$ cat src/rtl/mem_access_ctrl.sv
// Load/store access controller: one valid/ready bus transaction per request, load extraction and error reporting.
// Optional bus-wait timeout enabled by defining MEM_TIMEOUT_EN (limit set by TIMEOUT_CYCLES).
module mem_access_ctrl #(
  parameter int TIMEOUT_CYCLES = 64
) (
  input  logic        clk,
  input  logic        rst_n,
  input  logic        req_valid,
  input  logic        req_we,
  input  logic [31:0] req_addr,
  input  logic [31:0] req_wdata,
  input  logic [3:0]  req_wstrb,
  input  logic [2:0]  req_funct3,
  output logic        stall,
  output logic        resp_valid,
  output logic [31:0] resp_rdata,
  output logic        resp_err,
  output logic        mem_valid,
  input  logic        mem_ready,
  output logic        mem_we,
  output logic [31:0] mem_addr,
  output logic [31:0] mem_wdata,
  output logic [3:0]  mem_wstrb,
  input  logic [31:0] mem_rdata
);

  typedef enum logic [1:0] {
    S_IDLE = 2'd0,
    S_BUSY = 2'd1,
    S_DONE = 2'd2
  } state_t;

  state_t      r_state;
  logic [1:0]  r_off;
  logic [2:0]  r_funct3;
  logic        r_mem_valid;
  logic        r_mem_we;
  logic [31:0] r_mem_addr;
  logic [31:0] r_mem_wdata;
  logic [3:0]  r_mem_wstrb;
  logic        r_resp_valid;
  logic [31:0] r_resp_rdata;
  logic        r_resp_err;
  logic        w_reject;
  logic [31:0] w_load_data;

`ifdef MEM_TIMEOUT_EN
  localparam logic [7:0] LP_TO_LAST = 8'(TIMEOUT_CYCLES - 1);
  logic [7:0]  r_cnt;
`endif

  // Misaligned halfword/word, reserved funct3 encodings, and unsigned-size stores are all rejected.
  function automatic logic f_access_err(input logic we, input logic [2:0] f3, input logic [1:0] off);
    logic err;
    case (f3)
      3'b000:  err = 1'b0;
      3'b001:  err = off[0];
      3'b010:  err = |off;
      3'b100:  err = we;
      3'b101:  err = we | off[0];
      default: err = 1'b1;
    endcase
    return err;
  endfunction

  function automatic logic [31:0] f_extract(input logic [31:0] rdata, input logic [1:0] off,
                                            input logic [2:0] f3);
    logic [31:0] shifted;
    logic [7:0]  b;
    logic [15:0] h;
    logic [31:0] res;
    shifted = rdata >> {off, 3'b000};
    b       = shifted[7:0];
    h       = off[1] ? rdata[31:16] : rdata[15:0];
    case (f3)
      3'b000:  res = {{24{b[7]}}, b};
      3'b100:  res = {24'd0, b};
      3'b001:  res = {{16{h[15]}}, h};
      3'b101:  res = {16'd0, h};
      default: res = rdata;
    endcase
    return res;
  endfunction

  assign w_reject    = f_access_err(req_we, req_funct3, req_addr[1:0]);
  assign w_load_data = r_mem_we ? 32'd0 : f_extract(mem_rdata, r_off, r_funct3);

  // Access FSM with all response and bus outputs registered.
  always_ff @(posedge clk or negedge rst_n) begin
    if (!rst_n) begin
      r_state      <= S_IDLE;
      r_off        <= 2'd0;
      r_funct3     <= 3'd0;
      r_mem_valid  <= 1'b0;
      r_mem_we     <= 1'b0;
      r_mem_addr   <= 32'd0;
      r_mem_wdata  <= 32'd0;
      r_mem_wstrb  <= 4'd0;
      r_resp_valid <= 1'b0;
      r_resp_rdata <= 32'd0;
      r_resp_err   <= 1'b0;
`ifdef MEM_TIMEOUT_EN
      r_cnt        <= 8'd0;
`endif
    end else begin
      case (r_state)
        S_IDLE: begin
          r_resp_valid <= 1'b0;
          if (req_valid) begin
            r_off    <= req_addr[1:0];
            r_funct3 <= req_funct3;
            if (w_reject) begin
              r_resp_valid <= 1'b1;
              r_resp_err   <= 1'b1;
              r_resp_rdata <= 32'd0;
              r_state      <= S_DONE;
            end else begin
              r_mem_valid <= 1'b1;
              r_mem_we    <= req_we;
              r_mem_addr  <= {req_addr[31:2], 2'b00};
              r_mem_wdata <= req_wdata;
              r_mem_wstrb <= req_we ? req_wstrb : 4'b0000;
`ifdef MEM_TIMEOUT_EN
              r_cnt       <= 8'd0;
`endif
              r_state     <= S_BUSY;
            end
          end
        end
        S_BUSY: begin
          if (mem_ready) begin
            r_mem_valid  <= 1'b0;
            r_resp_valid <= 1'b1;
            r_resp_err   <= 1'b0;
            r_resp_rdata <= w_load_data;
            r_state      <= S_DONE;
`ifdef MEM_TIMEOUT_EN
          end else if (r_cnt == LP_TO_LAST) begin
            r_mem_valid  <= 1'b0;
            r_resp_valid <= 1'b1;
            r_resp_err   <= 1'b1;
            r_resp_rdata <= 32'd0;
            r_state      <= S_DONE;
          end else begin
            r_cnt <= r_cnt + 8'd1;
`else
          end else begin
            r_state <= S_BUSY;
`endif
          end
        end
        S_DONE: begin
          r_resp_valid <= 1'b0;
          r_state      <= S_IDLE;
        end
        default: begin
          r_mem_valid  <= 1'b0;
          r_resp_valid <= 1'b0;
          r_state      <= S_IDLE;
        end
      endcase
    end
  end

  // Combinational so the pipeline advances on the edge that leaves DONE.
  assign stall      = ((r_state == S_IDLE) && req_valid) || (r_state == S_BUSY);
  assign resp_valid = r_resp_valid;
  assign resp_rdata = r_resp_rdata;
  assign resp_err   = r_resp_err;
  assign mem_valid  = r_mem_valid;
  assign mem_we     = r_mem_we;
  assign mem_addr   = r_mem_addr;
  assign mem_wdata  = r_mem_wdata;
  assign mem_wstrb  = r_mem_wstrb;

endmodule

$ cat config.mk
export PLATFORM = ihp-sg13g2
export DESIGN_NAME = mem_access_ctrl
export DESIGN_NICKNAME = d
export VERILOG_FILES = /design/src/rtl/mem_access_ctrl.sv
export SDC_FILE = /design/constraint.sdc
export NUM_CORES = 1
export LEC_CHECK = 0
export BUFFER_PORTS_ARGS = -buffer_cell sg13g2_buf_2
export CORE_ASPECT_RATIO = 1.75
export CORE_MARGIN = 22
export CORE_UTILIZATION = 41
export CTS_BUF_LIST = sg13g2_buf_8
export DETAILED_ROUTE_END_ITERATION = 6
export HOLD_SLACK_MARGIN = 0.08
export PLACE_DENSITY_LB_ADDON = 0.2
export SYNTH_ARGS = -nofsm -noshare
export SYNTH_HDL_FRONTEND = slang
export SYNTH_SLANG_ARGS = --single-unit
$ cat constraint.sdc
create_clock -name clk -period 1.7 [get_ports clk]
set_clock_uncertainty 0.15 [all_clocks]
set_input_delay 0.34 -clock clk [delete_from_list [all_inputs] [get_ports clk]]
set_output_delay 0.34 -clock clk [all_outputs]
set_load 0.03 [all_outputs]
$ cat ihp-sg13g2_excerpts/config.mk
# Some lines of ihp-sg13g2/config.mk
# The design's config.mk overrides what is set with ?=.
export DONT_USE_CELLS += \
sg13g2_lgcp_1 \
sg13g2_sighold \
sg13g2_slgcp_1 \
sg13g2_dfrbp_2
export IO_PLACER_V ?= Metal2
export IO_PLACER_H ?= Metal3
export MIN_ROUTING_LAYER    ?= Metal2
export MAX_ROUTING_LAYER    ?= Metal5
$ cat ihp-sg13g2_excerpts/tech.lef
# Some lines of ihp-sg13g2/lef/sg13g2_tech.lef
LAYER Metal2
  TYPE ROUTING ;
  DIRECTION VERTICAL ;
  PITCH 0.48 ;
  WIDTH 0.20 ;
END Metal2
LAYER Metal3
  TYPE ROUTING ;
  DIRECTION HORIZONTAL ;
  PITCH 0.42 ;
  WIDTH 0.20 ;
END Metal3
LAYER Metal4
  TYPE ROUTING ;
  DIRECTION VERTICAL ;
  PITCH 0.48 ;
  WIDTH 0.20 ;
END Metal4
LAYER Metal5
  TYPE ROUTING ;
  DIRECTION HORIZONTAL ;
  PITCH 0.42 ;
  WIDTH 0.20 ;
END Metal5
# Some lines of ihp-sg13g2/lef/sg13g2_stdcell.lef
SITE CoreSite
  CLASS CORE ;
  SIZE 0.48 BY 3.78 ;
END CoreSite
$ cat ihp-sg13g2_excerpts/setRC.tcl
# Some lines of ihp-sg13g2/setRC.tcl
# Resistance in kohm and capacitance in pF, per um of wire. Final timing uses extracted values instead.
set_layer_rc -layer Metal2 -resistance 2.53519E-03 -capacitance 1.69121E-04
set_layer_rc -layer Metal3 -resistance 1.54329E-03 -capacitance 1.82832E-04
set_layer_rc -layer Metal4 -resistance 6.31424E-04 -capacitance 1.66454E-04
set_layer_rc -layer Metal5 -resistance 6.84051E-04 -capacitance 8.57431E-05
set_wire_rc -signal -resistance 2.07259E-03 -capacitance 1.73072E-04
set_wire_rc -clock -resistance 2.48603E-03 -capacitance 1.44812E-04
$ cat ihp-sg13g2_excerpts/cells.lib
/* Parts of the Liberty data used for synthesis and timing (excerpt, values as in the source). It
   holds, for a selection of cell families, the type with the most instances after synthesis (run
   1). It also covers part of the worst setup path after layout (run 1). Some of that path's arcs
   have their delay table, with only the index points near the path's slews and loads. Other cells,
   attributes and tables are omitted. */
/* ihp-sg13g2/lib/sg13g2_stdcell_typ_1p20V_25C.lib */
library (sg13g2_stdcell_typ_1p20V_25C) {
  delay_model : table_lookup;
  capacitive_load_unit (1,pf);
  leakage_power_unit : "1pW";
  time_unit : "1ns";
  voltage_unit : "1V";
  nom_temperature : 25;
  nom_voltage : 1.2;
  operating_conditions (sg13g2_stdcell_typ_1p20V_25C) {
    process : 1;
    temperature : 25;
    voltage : 1.2;
  }
  lu_table_template (TIMING_DELAY_7x7ds1) {
    variable_1 : input_net_transition;
    variable_2 : total_output_net_capacitance;
  }
  cell (sg13g2_buf_1) {
    area : 7.2576;
    cell_leakage_power : 110.317;
    pin (X) {
      direction : "output";
      function : "A";
      max_capacitance : 0.3;
      timing () {
        related_pin : "A";
        timing_sense : positive_unate;
        timing_type : combinational;
        cell_fall (TIMING_DELAY_7x7ds1) {
          index_1 ("0.0966, 0.174, 0.3294, 0.6408");
          index_2 ("0.0234, 0.039");
          values ( \
            "0.142136, 0.177085", \
            "0.163464, 0.198522", \
            "0.194589, 0.229552", \
            "0.237272, 0.27227" \
          );
        }
      }
    }
    pin (A) {
      direction : "input";
      capacitance : 0.00226339;
    }
  }
  cell (sg13g2_dfrbpq_1) {
    area : 48.9888;
    cell_leakage_power : 510.516;
    pin (Q) {
      direction : "output";
      function : "IQ";
      max_capacitance : 0.3;
      timing () {
        related_pin : "CLK";
        timing_sense : non_unate;
        timing_type : rising_edge;
        cell_fall (TIMING_DELAY_7x7ds1) {
          index_1 ("0.0186, 0.0966, 0.174");
          index_2 ("0.0234, 0.039");
          values ( \
            "0.209118, 0.243731", \
            "0.246853, 0.281603", \
            "0.272107, 0.306819" \
          );
        }
      }
    }
    pin (CLK) {
      direction : "input";
      capacitance : 0.00276968;
    }
    pin (D) {
      direction : "input";
      capacitance : 0.00141962;
    }
    pin (RESET_B) {
      direction : "input";
      capacitance : 0.00508666;
    }
    ff (IQ,IQN) {
      clear : "RESET_B'";
      clocked_on : "CLK";
      next_state : "D";
    }
  }
  cell (sg13g2_mux2_1) {
    area : 18.144;
    cell_leakage_power : 246.339;
    pin (X) {
      direction : "output";
      function : "(!S*A0)+(S*A1)";
      max_capacitance : 0.3;
    }
    pin (A0) {
      direction : "input";
      capacitance : 0.00278055;
    }
    pin (A1) {
      direction : "input";
      capacitance : 0.00288461;
    }
    pin (S) {
      direction : "input";
      capacitance : 0.00505031;
    }
  }
  cell (sg13g2_nand3_1) {
    area : 9.072;
    cell_leakage_power : 87.1848;
    pin (Y) {
      direction : "output";
      function : "!(A*B*C)";
      max_capacitance : 0.3;
      timing () {
        related_pin : "A";
        timing_sense : negative_unate;
        timing_type : combinational;
        cell_rise (TIMING_DELAY_7x7ds1) {
          index_1 ("0.0966, 0.174, 0.3294");
          index_2 ("0.001, 0.0234");
          values ( \
            "0.0492942, 0.132368", \
            "0.0610425, 0.166523", \
            "0.0764684, 0.219743" \
          );
        }
      }
      timing () {
        related_pin : "C";
        timing_sense : negative_unate;
        timing_type : combinational;
        cell_fall (TIMING_DELAY_7x7ds1) {
          index_1 ("0.174, 0.3294");
          index_2 ("0.001, 0.0234, 0.039");
          values ( \
            "0.099889, 0.250183, 0.344842", \
            "0.123249, 0.295429, 0.395541" \
          );
        }
      }
    }
    pin (A) {
      direction : "input";
      capacitance : 0.00287977;
    }
    pin (B) {
      direction : "input";
      capacitance : 0.00300949;
    }
    pin (C) {
      direction : "input";
      capacitance : 0.00297917;
    }
  }
  cell (sg13g2_nand3b_1) {
    area : 12.7008;
    pin (Y) {
      direction : "output";
      function : "!(!A_N*B*C)";
      max_capacitance : 0.3;
      timing () {
        related_pin : "A_N";
        timing_sense : positive_unate;
        timing_type : combinational;
        cell_fall (TIMING_DELAY_7x7ds1) {
          index_1 ("0.0186, 0.0966, 0.174");
          index_2 ("0.001, 0.0234");
          values ( \
            "0.0761481, 0.214057", \
            "0.107709, 0.245637", \
            "0.127132, 0.265134" \
          );
        }
      }
    }
    pin (A_N) {
      direction : "input";
      capacitance : 0.00222256;
    }
    pin (B) {
      direction : "input";
      capacitance : 0.00297309;
    }
    pin (C) {
      direction : "input";
      capacitance : 0.00298984;
    }
  }
  cell (sg13g2_nor3_1) {
    area : 9.072;
    pin (Y) {
      direction : "output";
      function : "!(A+B+C)";
      max_capacitance : 0.3;
      timing () {
        related_pin : "C";
        timing_sense : negative_unate;
        timing_type : combinational;
        cell_rise (TIMING_DELAY_7x7ds1) {
          index_1 ("0.0186, 0.0966");
          index_2 ("0.001, 0.0234, 0.039");
          values ( \
            "0.05497, 0.255903, 0.392517", \
            "0.079928, 0.28532, 0.42247" \
          );
        }
      }
    }
    pin (A) {
      direction : "input";
      capacitance : 0.00301098;
    }
    pin (B) {
      direction : "input";
      capacitance : 0.00302226;
    }
    pin (C) {
      direction : "input";
      capacitance : 0.00289876;
    }
  }
  cell (sg13g2_o21ai_1) {
    area : 9.072;
    cell_leakage_power : 126.64;
    pin (Y) {
      direction : "output";
      function : "!((A1+A2)*B1)";
      max_capacitance : 0.3;
    }
    pin (A1) {
      direction : "input";
      capacitance : 0.00337155;
    }
    pin (A2) {
      direction : "input";
      capacitance : 0.0033406;
    }
    pin (B1) {
      direction : "input";
      capacitance : 0.00320963;
    }
  }
}
# ---- The excerpt's cells in the synthesized netlist (run 1)
# cell_type n area_um2
set synth_cells_by_type {}
lappend synth_cells_by_type {dfrbpq_1 109 5339.8}
lappend synth_cells_by_type {nand3_1 70 635.0}
lappend synth_cells_by_type {mux2_1 68 1233.8}
lappend synth_cells_by_type {o21ai_1 27 244.9}
lappend synth_cells_by_type {buf_1 14 101.6}
lappend synth_cells_by_type {nand3b_1 5 63.5}
lappend synth_cells_by_type {nor3_1 2 18.1}
lappend synth_cells_by_type {{other types (22)} 111 1304.5}
lappend synth_cells_by_type {total 406 8941.3}

# ---- Worst setup path after layout (run 1), arc by arc
# With extracted wires. A load is pins plus wire; the timer also models wire resistance, so a delay can differ from the table's value at that load.
dict set report layout_path_start {
  path_type {register to register}
  launch_clock_arrival_ns 0.2301
}
# cell_type arc edge_in_out wire_delay_in_ns input_transition_ns load_cap_pF cell_delay_ns t_out_ns
set layout_arcs {}
lappend layout_arcs {dfrbpq_1 {CLK -> Q} {rise -> fall} 0.0000 0.0344 0.0381 0.2490 0.4790}
lappend layout_arcs {nand3b_1 {A_N -> Y} {fall -> fall} 0.0006 0.1220 0.0072 0.1524 0.6320}
lappend layout_arcs {nor3_1 {C -> Y} {fall -> rise} 0.0001 0.0910 0.0137 0.1941 0.8262}
lappend layout_arcs {nand3_1 {C -> Y} {rise -> fall} 0.0002 0.2058 0.0285 0.2903 1.1166}
lappend layout_arcs {buf_1 {A -> X} {fall -> fall} 0.0010 0.2575 0.0360 0.2081 1.3257}
lappend layout_arcs {nand3_1 {A -> Y} {fall -> rise} 0.0003 0.1184 0.0054 0.0700 1.3960}
dict set report layout_path_end {
  t_arrival_ns 1.3960
  required_ns 1.6620
  setup_slack_ns 0.2659
}

==> impl_results.md, run 1 <==
- Total GRT Usage: 8.39%
- Max_cap viols: 0
- Max-slew headroom: 85.4%
- Starting Density: 41.6%
- Sequential element share of the synthesized area: 59.7%
- Syn avg cell area: 22.0 um^2
- R2R Setup Slk: 270 ps
- Setup_tns: 0 ps
- Synth Flop Type: dfrbpq_1
- Largest vdd supply drop: 6.04 mV
- WS Path Type: flip-flop to flip-flop
- Synth Register Bits: about 110
- H-tree depth: 4
- Final setup violation count: 0
- Worst endpoint data arrival time: 1400 ps
- Largest net degree at the start of global routing: 17
- DR WL Metal3: 11.0 mm
- Final Hold Viols: 0
- Hold_buf cts: 0
- Worst-path clk slew: ~30 ps
- Commonest non-fill, non-tap cell in the layout: buf_2
- First-pass GRT wire length: 33.3 mm
- Yosys warnings: 1
- GR Overflow Total: 0
- DR WL Metal4: 549 um
- Post-Syn Instances: slightly above 400
- CTS tree: done
- Area Overhead vs Synth: 27.5%
- Slew @ Worst Pin: 365 ps
- Die span in y: about 240 um
- Via density: about 6.0
- WL final: 23.2 mm
- WP data required: 1660 ps
- Post-CTS Setup Bufs: 0
- GPL Wtd Cong: 0.618
- P per Cell Area: 738 nW/um^2
- Clock sinks: 109
- Core box area: approximately 21000 um^2
- HPWL Detailed: about 20 mm
- Number of global-route vias before repair: 4319
- Nets@finish: around 800
- Clock period minus worst slack: 1430 ps
- CP most frequent cell: nand3_1
- I/O pins: 213
- N_diodes: 0
- Share of cells above drive strength 1: 38.0%
- Synth top area cells: dfrbpq_1, mux2_1, nand3_1, o21ai_1, buf_16
- Die Width: between 150 and 200 um
- Clock Latency Late Sink: approximately 230 ps
- Hold Crit Class: flip-flop to flip-flop
- DRC violations left: 0
- Failing checks: fanout limit
- Synth cell types: 29
- DRT Metal2 WL: 11.6 mm
- Root Driver: buf_8
- Design Power: 8410 uW
- Crit-path slowest cell: nand3_1
- Clk buf depth: 2
- Routed via count: 4066
- Synth top area share: 59.7%
- Routed len/inst: about 34 um
- N_taps: 0
- WHS: 137 ps
- Post-CTS sizing: 0
- Critical path endpoint category: flip-flop
- Slowest stage delay, CP: a little under 300 ps
- Cell taking the most area after synthesis: dfrbpq_1
- Crit-path cells: nand3b_1 > nor3_1 > nand3_1 > buf_1 > nand3_1
- Port bufs: 210
- Worst setup SP type: flip-flop
- Initial drt markers: 183
- RSZ-0062 raised after global routing: false
- Commonest non-fill, non-tap cells in the layout: buf_2, dfrbpq_1, nand3_1
- Drt pass-1 iters: 4
- Num CTS Buffers: 17
- Max-fanout violation count: 1
- Row count: 51
- CP Max Fanout: 8
- Leak: 0.705 uW
- Routed Antenna Nets: 0
- Die ar.: 37300 um^2
- Final Max Tran Viols: 0
- Synthesized cell area: 8940 um^2
- Final worst-path cycle share: between 80% and 90%
- Status: complete, but fails checks
- Max Freq: 0.697 GHz
- Initial antenna violation count: 0
## Yosys cell counts (2+ instances only)
| master | instances |
|---|---|
| nand3_1 | 70 |
| inv_1 | 6 |
| a221oi_1 | 4 |
| buf_8 | 4 |
| nand2b_1 | 7 |
| buf_1 | 14 |
| buf_2 | 7 |
| dfrbpq_1 | 109 |
| nor2_1 | 6 |
| mux2_1 | 68 |
| or2_1 | 2 |
| and2_1 | 5 |
| buf_16 | 4 |
| nor2b_1 | 7 |
| a21o_1 | 8 |
| nand3b_1 | 5 |
| nand2_1 | 25 |
| o21ai_1 | 27 |
| and3_1 | 3 |
| a22oi_1 | 2 |
| nor3_1 | 2 |
| mux2_2 | 8 |
| a21oi_1 | 7 |
## through the flow
| stage | std cells | util (%) | setup slack (ps) | area, um^2 |
|---|---|---|---|---|
| 2_1_floorplan | 407 | - | 314 | 8950 |
| 3_3_place_gp | 653 | 51.1 | 66.8 | 11000 |
| 3_5_place_dp | 654 | 51.1 | 41.6 | 11000 |
| 4_1_cts | 674 | 53.1 | 275 | 11400 |
| 5_1_grt | 674 | 53.1 | 224 | 11400 |
| 6_report | 674 | 53.1 | 266 | 11400 |
## critical path: cells and delay by family (launching register included)
kind          cells  cell delay (ps)
flops             1              250
simple gates      4              700
buf+inv           1              210
## cell type report
type | count | area (um^2)
fill | 1197 | 10100
inverter | 6 | 32.7
clock buffer | 17 | 401
sequential | 109 | 5340
multi-input combinational | 261 | 3120
clock inverter | 3 | 16.3
tie | 2 | 14.5
timing repair buffer | 276 | 2470
## worst paths after layout
path	startpoint	end	cells after the start
setup / recovery	r_state[1]	resp_rdata[27]	5
hold / removal	mem_valid	mem_valid	2
setup reg to reg	r_state[1]	resp_rdata[27]	5
hold reg to reg	mem_valid	mem_valid	2
max in group asynchronous	rst_n	mem_wdata[31]	4
min in group asynchronous	rst_n	mem_wdata[28]	1
## routing by layer
metal	GRT usage, %	up-vias	share of wire (%)
Metal5	0	-	0.047
Metal4	0.0726	2	2.4
Metal3	13.8	84	48
Metal2	20.4	1925	50
Metal1	-	2055	-
## sequential cells by signal, indices dropped and copies added (netlist names)
signal      count
mem_addr       30
mem_valid       1
mem_wdata      32
mem_we          1
mem_wstrb       4
r_funct3        3
r_off           2
r_state         2
resp_err        1
resp_rdata     32
resp_valid      1
## kinds of logic (layout without fill, tap and decap cells)
family,after synthesis,in the layout,share of synthesized area [%]
AO/OA/AOI/OAI,48,48,5.48
other,1,2,0.0812
buffers and inverters,35,302,5.30
multiplexers,76,76,15.6
AND/OR/NAND/NOR,137,137,13.8
flip-flops,109,109,59.7
## power by group
part           switching, uW  internal, uW
Combinational           1340           949
Clock                    607           735
Sequential               300          4480
Total                   2250          6160
No activity file was read; power rests on OpenSTA's default activity.
==> inputs of run 2 (changes only) <==
==> constraint.sdc (replaced) <==
create_clock -name clk -period 1.3 [get_ports clk]
set_clock_uncertainty 0.15 [all_clocks]
set_input_delay 0.26 -clock clk [delete_from_list [all_inputs] [get_ports clk]]
set_output_delay 0.26 -clock clk [all_outputs]
set_load 0.03 [all_outputs]
==> run 2 against run 1 <==
The run still ends with fanout limit unresolved. Count of clock-buffer cells in the layout unchanged. Die area unchanged. Sequential share of layout area decreased by 6.1 points. Combinational power increased by 42%.
==> impl_results.md, run 2 (synthesized netlist as in run 1, its figures left out) <==
- Status: complete, but fails checks
- Failing checks: fanout limit
- Final setup violation count: 0 (unchanged)
- Commonest non-fill, non-tap cell in the layout: buf_2
- Largest vdd supply drop: 16.3 mV (+170%)
- Setup_tns: 0 ps (unchanged)
- Hold-critical path depth: 3 (+1)
- Num CTS Buffers: 17 (unchanged)
- HPWL Detailed: 19.6 mm (+0.45%)
- Worst setup SP type: flip-flop
- Area Overhead vs Synth: 46.5%
- Routed Antenna Nets: 0 (unchanged)
- Max_cap viols: 0 (unchanged)
- R2R Setup Slk: 60 ps (-200 ps)
- Switching share of total power: 26.5% (-0.23 points)
- Clock sinks: 109 (unchanged)
- Slowest stage delay, CP: 260 ps (-30 ps)
- Port bufs: 210 (unchanged)
- I/O pins: 213 (unchanged)
- Worst Hold End: resp_rdata[31]
- CP Max Fanout: 8 (unchanged)
- CP most frequent cell: nand3_1
- Combinational share of power: 29.0% (+1.8 points)
- Reg power frac: 55.5% (-1.3 points)
- Max-slew headroom: 85.2% (-0.22 points)
- Critical hold path startpoint: mem_rdata[31]
- RSZ-0062 raised after global routing: false
- Routed via count: 4303 (+5.8%)
- Final WS setup: 62.5 ps (-203 ps)
- Initial antenna violation count: 0 (unchanged)
- Slew @ Worst Pin: 370 ps (+5.42 ps)
- Nets@finish: 870 (+11%)
- Starting Density: 41.6% (unchanged)
- Worst reg2reg path depth: 6 (+1)
- Initial drt markers: 237 (+30%)
- Commonest non-fill, non-tap cells in the layout: buf_2, dfrbpq_1, dlygate4sd3_1
- Crit-path slowest cell: or4_1
- P per Cell Area: 859 nW/um^2 (+16%)
- Finished Layout Cells: 763 (+13%)
- Share of cells above drive strength 1: 37.6% (-0.37 points)
- Number of global-route vias before repair: 4761 (+10%)
- Reg2Reg Capture Point: resp_rdata[23]
- DRC violations left: 0 (unchanged)
- Core Util, Final: 61.0% (+7.9 points)
- Via density: 5.64 (-6.5%)
- Root Driver: buf_8
- Worst-path clk slew: 30 ps (about the same)
- WP data required: 1250 ps (-410 ps)
- Row count: 51 (unchanged)
- GR Overflow Total: 0 (unchanged)
- N_taps: 0 (unchanged)
- Design Power: 11200 uW (+34%)
- Max-fanout violation count: 1 (unchanged)
- WS Path Type: flip-flop to flip-flop
- Multi-input gate area: 3140 um^2 (+0.70%)
- Crit-path cells: nand2b_2 > or4_1 > buf_2 > buf_8 > nand3_1 > nand3_1
- Die Width: 156 um (unchanged)
- Clock power frac: 15.5% (-0.5 points)
- N_diodes: 0 (unchanged)
- Core box area: 21500 um^2 (unchanged)
- Leak: 0.646 uW (-8.4%)
- GPL Wtd Cong: 0.597 (-3.5%)
- Clock Latency Late Sink: 230 ps (about the same)
- CTS tree: done
- Total GRT Usage: 9.11% (+0.72 points)
- H-tree depth: 4 (unchanged)
- Critical path endpoint category: flip-flop
- Die ar.: 37300 um^2 (unchanged)
- WL final: 24.9 mm (+7.6%)
- Largest net degree at the start of global routing: 17 (unchanged)
- Clk buf depth: 2 (unchanged)
- Final worst-path cycle share: 95.2% (+11 points)
- First-pass GRT wire length: 36.7 mm (+10%)
- Final Max Tran Viols: 0 (unchanged)
- Setup Slack @ Placement: -163 ps (-205 ps)
- Final Hold Viols: 0 (unchanged)
- Max Freq: 0.808 GHz (+16%)
- # fillers: 1052 (-12%)
- Dpl cells: 672 (+2.8%)
- Psw: 2980 uW (+33%)
- Drt pass-1 iters: 4 (unchanged)
- Register area: 5340 um^2 (about the same)
- Internal: 8270 uW (+34%)
- Worst endpoint data arrival time: 1190 ps (-210 ps)
- Die span in y: 239 um (unchanged)
- Hold Crit Class: input port to flip-flop
- R2R Path Start: r_state[0]
- Routed len/inst: 32.7 um (-4.9%)
- Clock period minus worst slack: 1240 ps (-197 ps)
-- run 2: worst max path at each step --
stage,end,slack (ps),from
floorplan,mem_addr[10],7,req_addr[0]
CTS,mem_addr[13],30,r_state[0]
finish,resp_rdata[23],60,r_state[0]
global placement,mem_addr[8],-150,req_addr[0]
global route,resp_rdata[7],0.2,r_state[0]
detailed placement,mem_addr[20],-160,req_funct3[0]
-- run 2: metrics by stage --
stage,hold WS [ps],area [um^2]
floorplan,148,8960
global placement,128,11500
detailed placement,135,11500
CTS,82.7,13100
global route,81.1,13100
finish,102,13100
-- run 2: what timing repair did --
action,in CTS,in global routing
endpoints found under the setup margin,0,31
hold endpoints to repair,70,2
hold buffers,70,2
setup buffers,0,0
gates resized for setup,0,6
-- run 2: power groups by stage --
stage | logic (uW) | clock network, uW | registers [uW]
detailed placement | 3140 | 0 | 6270
global route | 3460 | 1900 | 6330
floorplan | 975 | 0 | 7050
finish | 3260 | 1740 | 6240
global placement | 3090 | 0 | 6270
CTS | 3260 | 1790 | 6240
-- run 2: area by class of cell --
class,count,area share (%)
clock buffers,17,3.06
clock inverters,3,0.125
inverters,6,0.249
multi-input cells,261,24.0
flip-flops and latches,109,40.8
tie cells,2,0.111
repair buffers,365,31.7
-- run 2: per-layer routing --
| layer | wire [um] | vias up | track usage (%) |
|---|---|---|---|
| Metal3 | 11000 | 94 | 13.8 |
| Metal2 | 12900 | 1975 | 22.8 |
| Metal5 | 0 | - | 0 |
| Metal1 | - | 2234 | - |
| Metal4 | 1070 | 0 | 0.799 |
-- run 2: critical path, delay by kind of cell (launching register included) --
family | cells | cell delay, ps
simple gates | 4 | 530
buf+inv | 2 | 220
flops | 1 | 200
==> inputs of run 3 (changes only) <==
--- a/config.mk
+++ b/config.mk
@@ -5,12 +5,16 @@
 export SDC_FILE = /design/constraint.sdc
 export NUM_CORES = 1
 export LEC_CHECK = 0
+export ABC_AREA = 1
 export BUFFER_PORTS_ARGS = -buffer_cell sg13g2_buf_2
+export CELL_PAD_IN_SITES_DETAIL_PLACEMENT = 2
+export CELL_PAD_IN_SITES_GLOBAL_PLACEMENT = 2
 export CORE_ASPECT_RATIO = 1.75
 export CORE_MARGIN = 22
-export CORE_UTILIZATION = 41
+export CORE_UTILIZATION = 29
 export CTS_BUF_LIST = sg13g2_buf_8
 export DETAILED_ROUTE_END_ITERATION = 6
+export GPL_ROUTABILITY_DRIVEN = 0
 export HOLD_SLACK_MARGIN = 0.08
 export PLACE_DENSITY_LB_ADDON = 0.2
 export SYNTH_ARGS = -nofsm -noshare
==> run 3 against run 2 <==
The flow still finishes with violations (fanout limit). Via count rose by 20%. Non-clock buffer count rose by 18. Final cell count rose by 28%. Critical path depth fell by 1. Maximum frequency fell by 1.1%. Flip-flop and latch count did not move. Design area rose by 5.9%. Sequential share of layout area fell by 2.3 points. Sequential power rose by 9.1%. Power rose by 19%. Die area rose by 39%.
==> impl_results.md, run 3 <==
- Status: complete, but fails checks
- Failing checks: fanout limit
- N_diodes: 0 (unchanged)
- Worst setup SP type: flip-flop
- Final setup violation count: 0 (unchanged)
- Setup_tns: 0 ps (unchanged)
- Die ar.: 51800 um^2 (+39%)
- Commonest non-fill, non-tap cells in the layout: buf_2, nand2_1, dfrbpq_1
- Via density: 5.30 (-6.0%)
- Cell taking the most area after synthesis: dfrbpq_1
- CTS tree: done
- P per Cell Area: 963 nW/um^2 (+12%)
- Hold Crit Class: input port to asynchronous set/reset pin
- Max-slew headroom: 90.6% (+5.3 points)
- N_taps: 0 (unchanged)
- Final Hold Viols: 0 (unchanged)
- WL final: 31.4 mm (+26%)
- Synthesized cell area: 9630 um^2 (+7.7%)
- Final worst-path cycle share: 96.3% (+1.1 points)
- Post-placement cell area: 12100 um^2 (+5.7%)
- Num CTS Buffers: 17 (unchanged)
- Synth top area cells: dfrbpq_1, nand2_1, o21ai_1, buf_8, inv_1
- Core box area: 32700 um^2 (+52%)
- Combinational share of power: 35.6% (+6.6 points)
- Routed Antenna Nets: 0 (unchanged)
- Nets@finish: 1080 (+24%)
- I/O pins: 213 (unchanged)
- Commonest non-fill, non-tap cell in the layout: buf_2
- Post-Syn Instances: 605 (+49%)
- CP Launch Point: r_state[0]
- Synth cell types: 24 (-17%)
- Reg power frac: 51.0% (-4.5 points)
- Max_cap viols: 0 (unchanged)
- Initial antenna violation count: 0 (unchanged)
- Clock period minus worst slack: 1250 ps (+14.1 ps)
- Max-fanout violation count: 1 (unchanged)
- Root Driver: buf_8
- Port bufs: 210 (unchanged)
- Multi-input gate area: 3180 um^2 (+1.3%)
- Worst reg2reg path depth: 8 (+2)
- Clock power frac: 13.5% (-2.0 points)
- Total GRT Usage: 8.15% (-0.95 points)
- Clock sinks: 109 (unchanged)
- Synth Register Bits: 109 (unchanged)
- RSZ-0062 raised after global routing: true
- DR WL Metal4: 227 um (-79%)
- Clk buf depth: 2 (unchanged)
- WP data required: 890 ps (-360 ps)
- Commonest cells in the netlist: nand2_1, dfrbpq_1, inv_1
- Largest vdd supply drop: 16.2 mV (-0.45%)
- R2R Path Start: r_state[0]
- Drt pass-1 iters: 4 (unchanged)
- Yosys warnings: 1 (unchanged)
- Die Width: 182 um (+17%)
- Max Freq: 0.799 GHz (-1.1%)
- Critical path endpoint category: primary output
- CP Max Fanout: 4 (-4)
- Initial drt markers: 231 (-2.5%)
- WS Path Type: flip-flop to primary output
- Reg2Reg Capture Point: mem_wdata[1]
- Largest net degree at the start of global routing: 17 (unchanged)
- Synth top area share: 55.4% (-4.3 points)
- Area Overhead vs Synth: 44.1%
- Worst endpoint data arrival time: 840 ps (-350 ps)
- Routed via count: 5159 (+20%)
- Final Max Tran Viols: 0 (unchanged)
- Count leader, synth: nand2_1
- Cell area after layout: 13900 um^2 (+5.9%)
- Synth Flop Type: dfrbpq_1
- Register area: 5350 um^2 (about the same)
- Share of cells above drive strength 1: 34.5% (-3.1 points)
- First-pass GRT wire length: 46.0 mm (+26%)
- Clock Latency Late Sink: 230 ps (about the same)
- DRC violations left: 0 (unchanged)
- Internal: 9090 uW (+10%)
- DR WL Metal3: 13.4 mm (+22%)
- DRT Metal2 WL: 17.8 mm (+38%)
- Starting Density: 29.5% (-12 points)
- H-tree depth: 4 (unchanged)
- Psw: 4270 uW (+43%)
- Switching share of total power: 31.9% (+5.4 points)
- GR Overflow Total: 0 (unchanged)
- Slew @ Worst Pin: 236 ps (-134 ps)
- # fillers: 2178 (+110%)
- Critical Path End: stall
- Sequential element share of the synthesized area: 55.4% (-4.3 points)
- Routed len/inst: 32.3 um (-1.1%)
- Syn avg cell area: 15.9 um^2 (-28%)
- HPWL Detailed: 24.3 mm (+24%)
- Die span in y: 285 um (+19%)
- Row count: 63 (+24%)
- R2R Setup Slk: 50 ps (about the same)
- Worst-path clk slew: 30 ps (about the same)
- Number of global-route vias before repair: 5944 (+25%)
- Leak: 1.26 uW (+95%)
## run 3: changes by cell type in the layout (fill, tap and decap cells not counted), sizes merged, moves of 8 or more
| cell | before | now |
|---|---|---|
| inv | 9 | 92 |
| mux2 | 76 | 5 |
| a21o | 8 | 0 |
| a22oi | 2 | 14 |
| o21ai | 27 | 76 |
| nand3 | 70 | 24 |
| buf | 310 | 332 |
| nand2 | 25 | 215 |
## run 3: cell type report
cell class,instances,area share (%)
clock buffers,17,2.89
clock inverters,3,0.118
inverters,89,3.53
multi-input cells,370,22.9
flip-flops and latches,109,38.5
tie cells,2,0.105
repair buffers,383,31.9
## run 3: timing repair
action	in CTS	in global routing
setup buffers	1	5
pin swaps	1	5
hold buffers	68	0
hold endpoints to repair	68	0
resized for setup	8	24
endpoints found under the setup margin	7	83
## run 3: logic make-up (layout without fill, tap and decap cells)
kind of cell           count (synthesis)  after routing  share of synthesized area (%)
AND/OR/NAND/NOR                      265            265                           21.8
buffers and inverters                125            492                           12.0
flip-flops                           109            109                           55.4
AO/OA/AOI/OAI                        100            100                           9.68
multiplexers                           5              5                          0.942
other                                  1              2                         0.0753
## run 3: worst min-delay path by stage
stage,start,end
2_1_floorplan,r_state[0],mem_valid
3_3_place_gp,mem_wdata[25],mem_wdata[25]
3_5_place_dp,resp_rdata[6],resp_rdata[6]
4_1_cts,rst_n,mem_wdata[31]
5_1_grt,rst_n,mem_wdata[31]
6_report,rst_n,mem_wdata[31]
## run 3: per-stage QoR
stage	cells	setup slack (ps)	power [uW]	utilization, %	hold WS [ps]
3_3_place_gp	879	-87.3	11200	37.2	126
4_1_cts	968	6.45	13300	41.9	107
3_5_place_dp	879	-136	11300	37.2	130
5_1_grt	973	-28.6	14000	42.4	105
6_report	973	48.4	13400	42.4	127
2_1_floorplan	606	147	9290	-	132
## run 3: worst max-delay path, cell delays in order, from the launching register on
cell and delay, ps:
dfrbpq_2 200, nor2_2 100, nand2_2 90, buf_8 90, nand2_2 50, buf_8 90
## run 3: metal layers
| metal | global-route usage [%] | vias to the layer above | part of all wire (%) |
|---|---|---|---|
| Metal4 | 0 | 0 | 0.72 |
| Metal1 | - | 2699 | - |
| Metal2 | 21.7 | 2420 | 56 |
| Metal5 | 0 | - | 0 |
| Metal3 | 12.1 | 40 | 43 |
## run 3: power by group through the flow
stage | Clock, uW | Sequential [uW] | Combinational, uW
after detailed placement | 0 | 6830 | 4510
after floorplan | 0 | 7780 | 1510
after global routing | 1980 | 6910 | 5130
final | 1800 | 6810 | 4750
after global placement | 0 | 6800 | 4350
after CTS | 1860 | 6800 | 4660
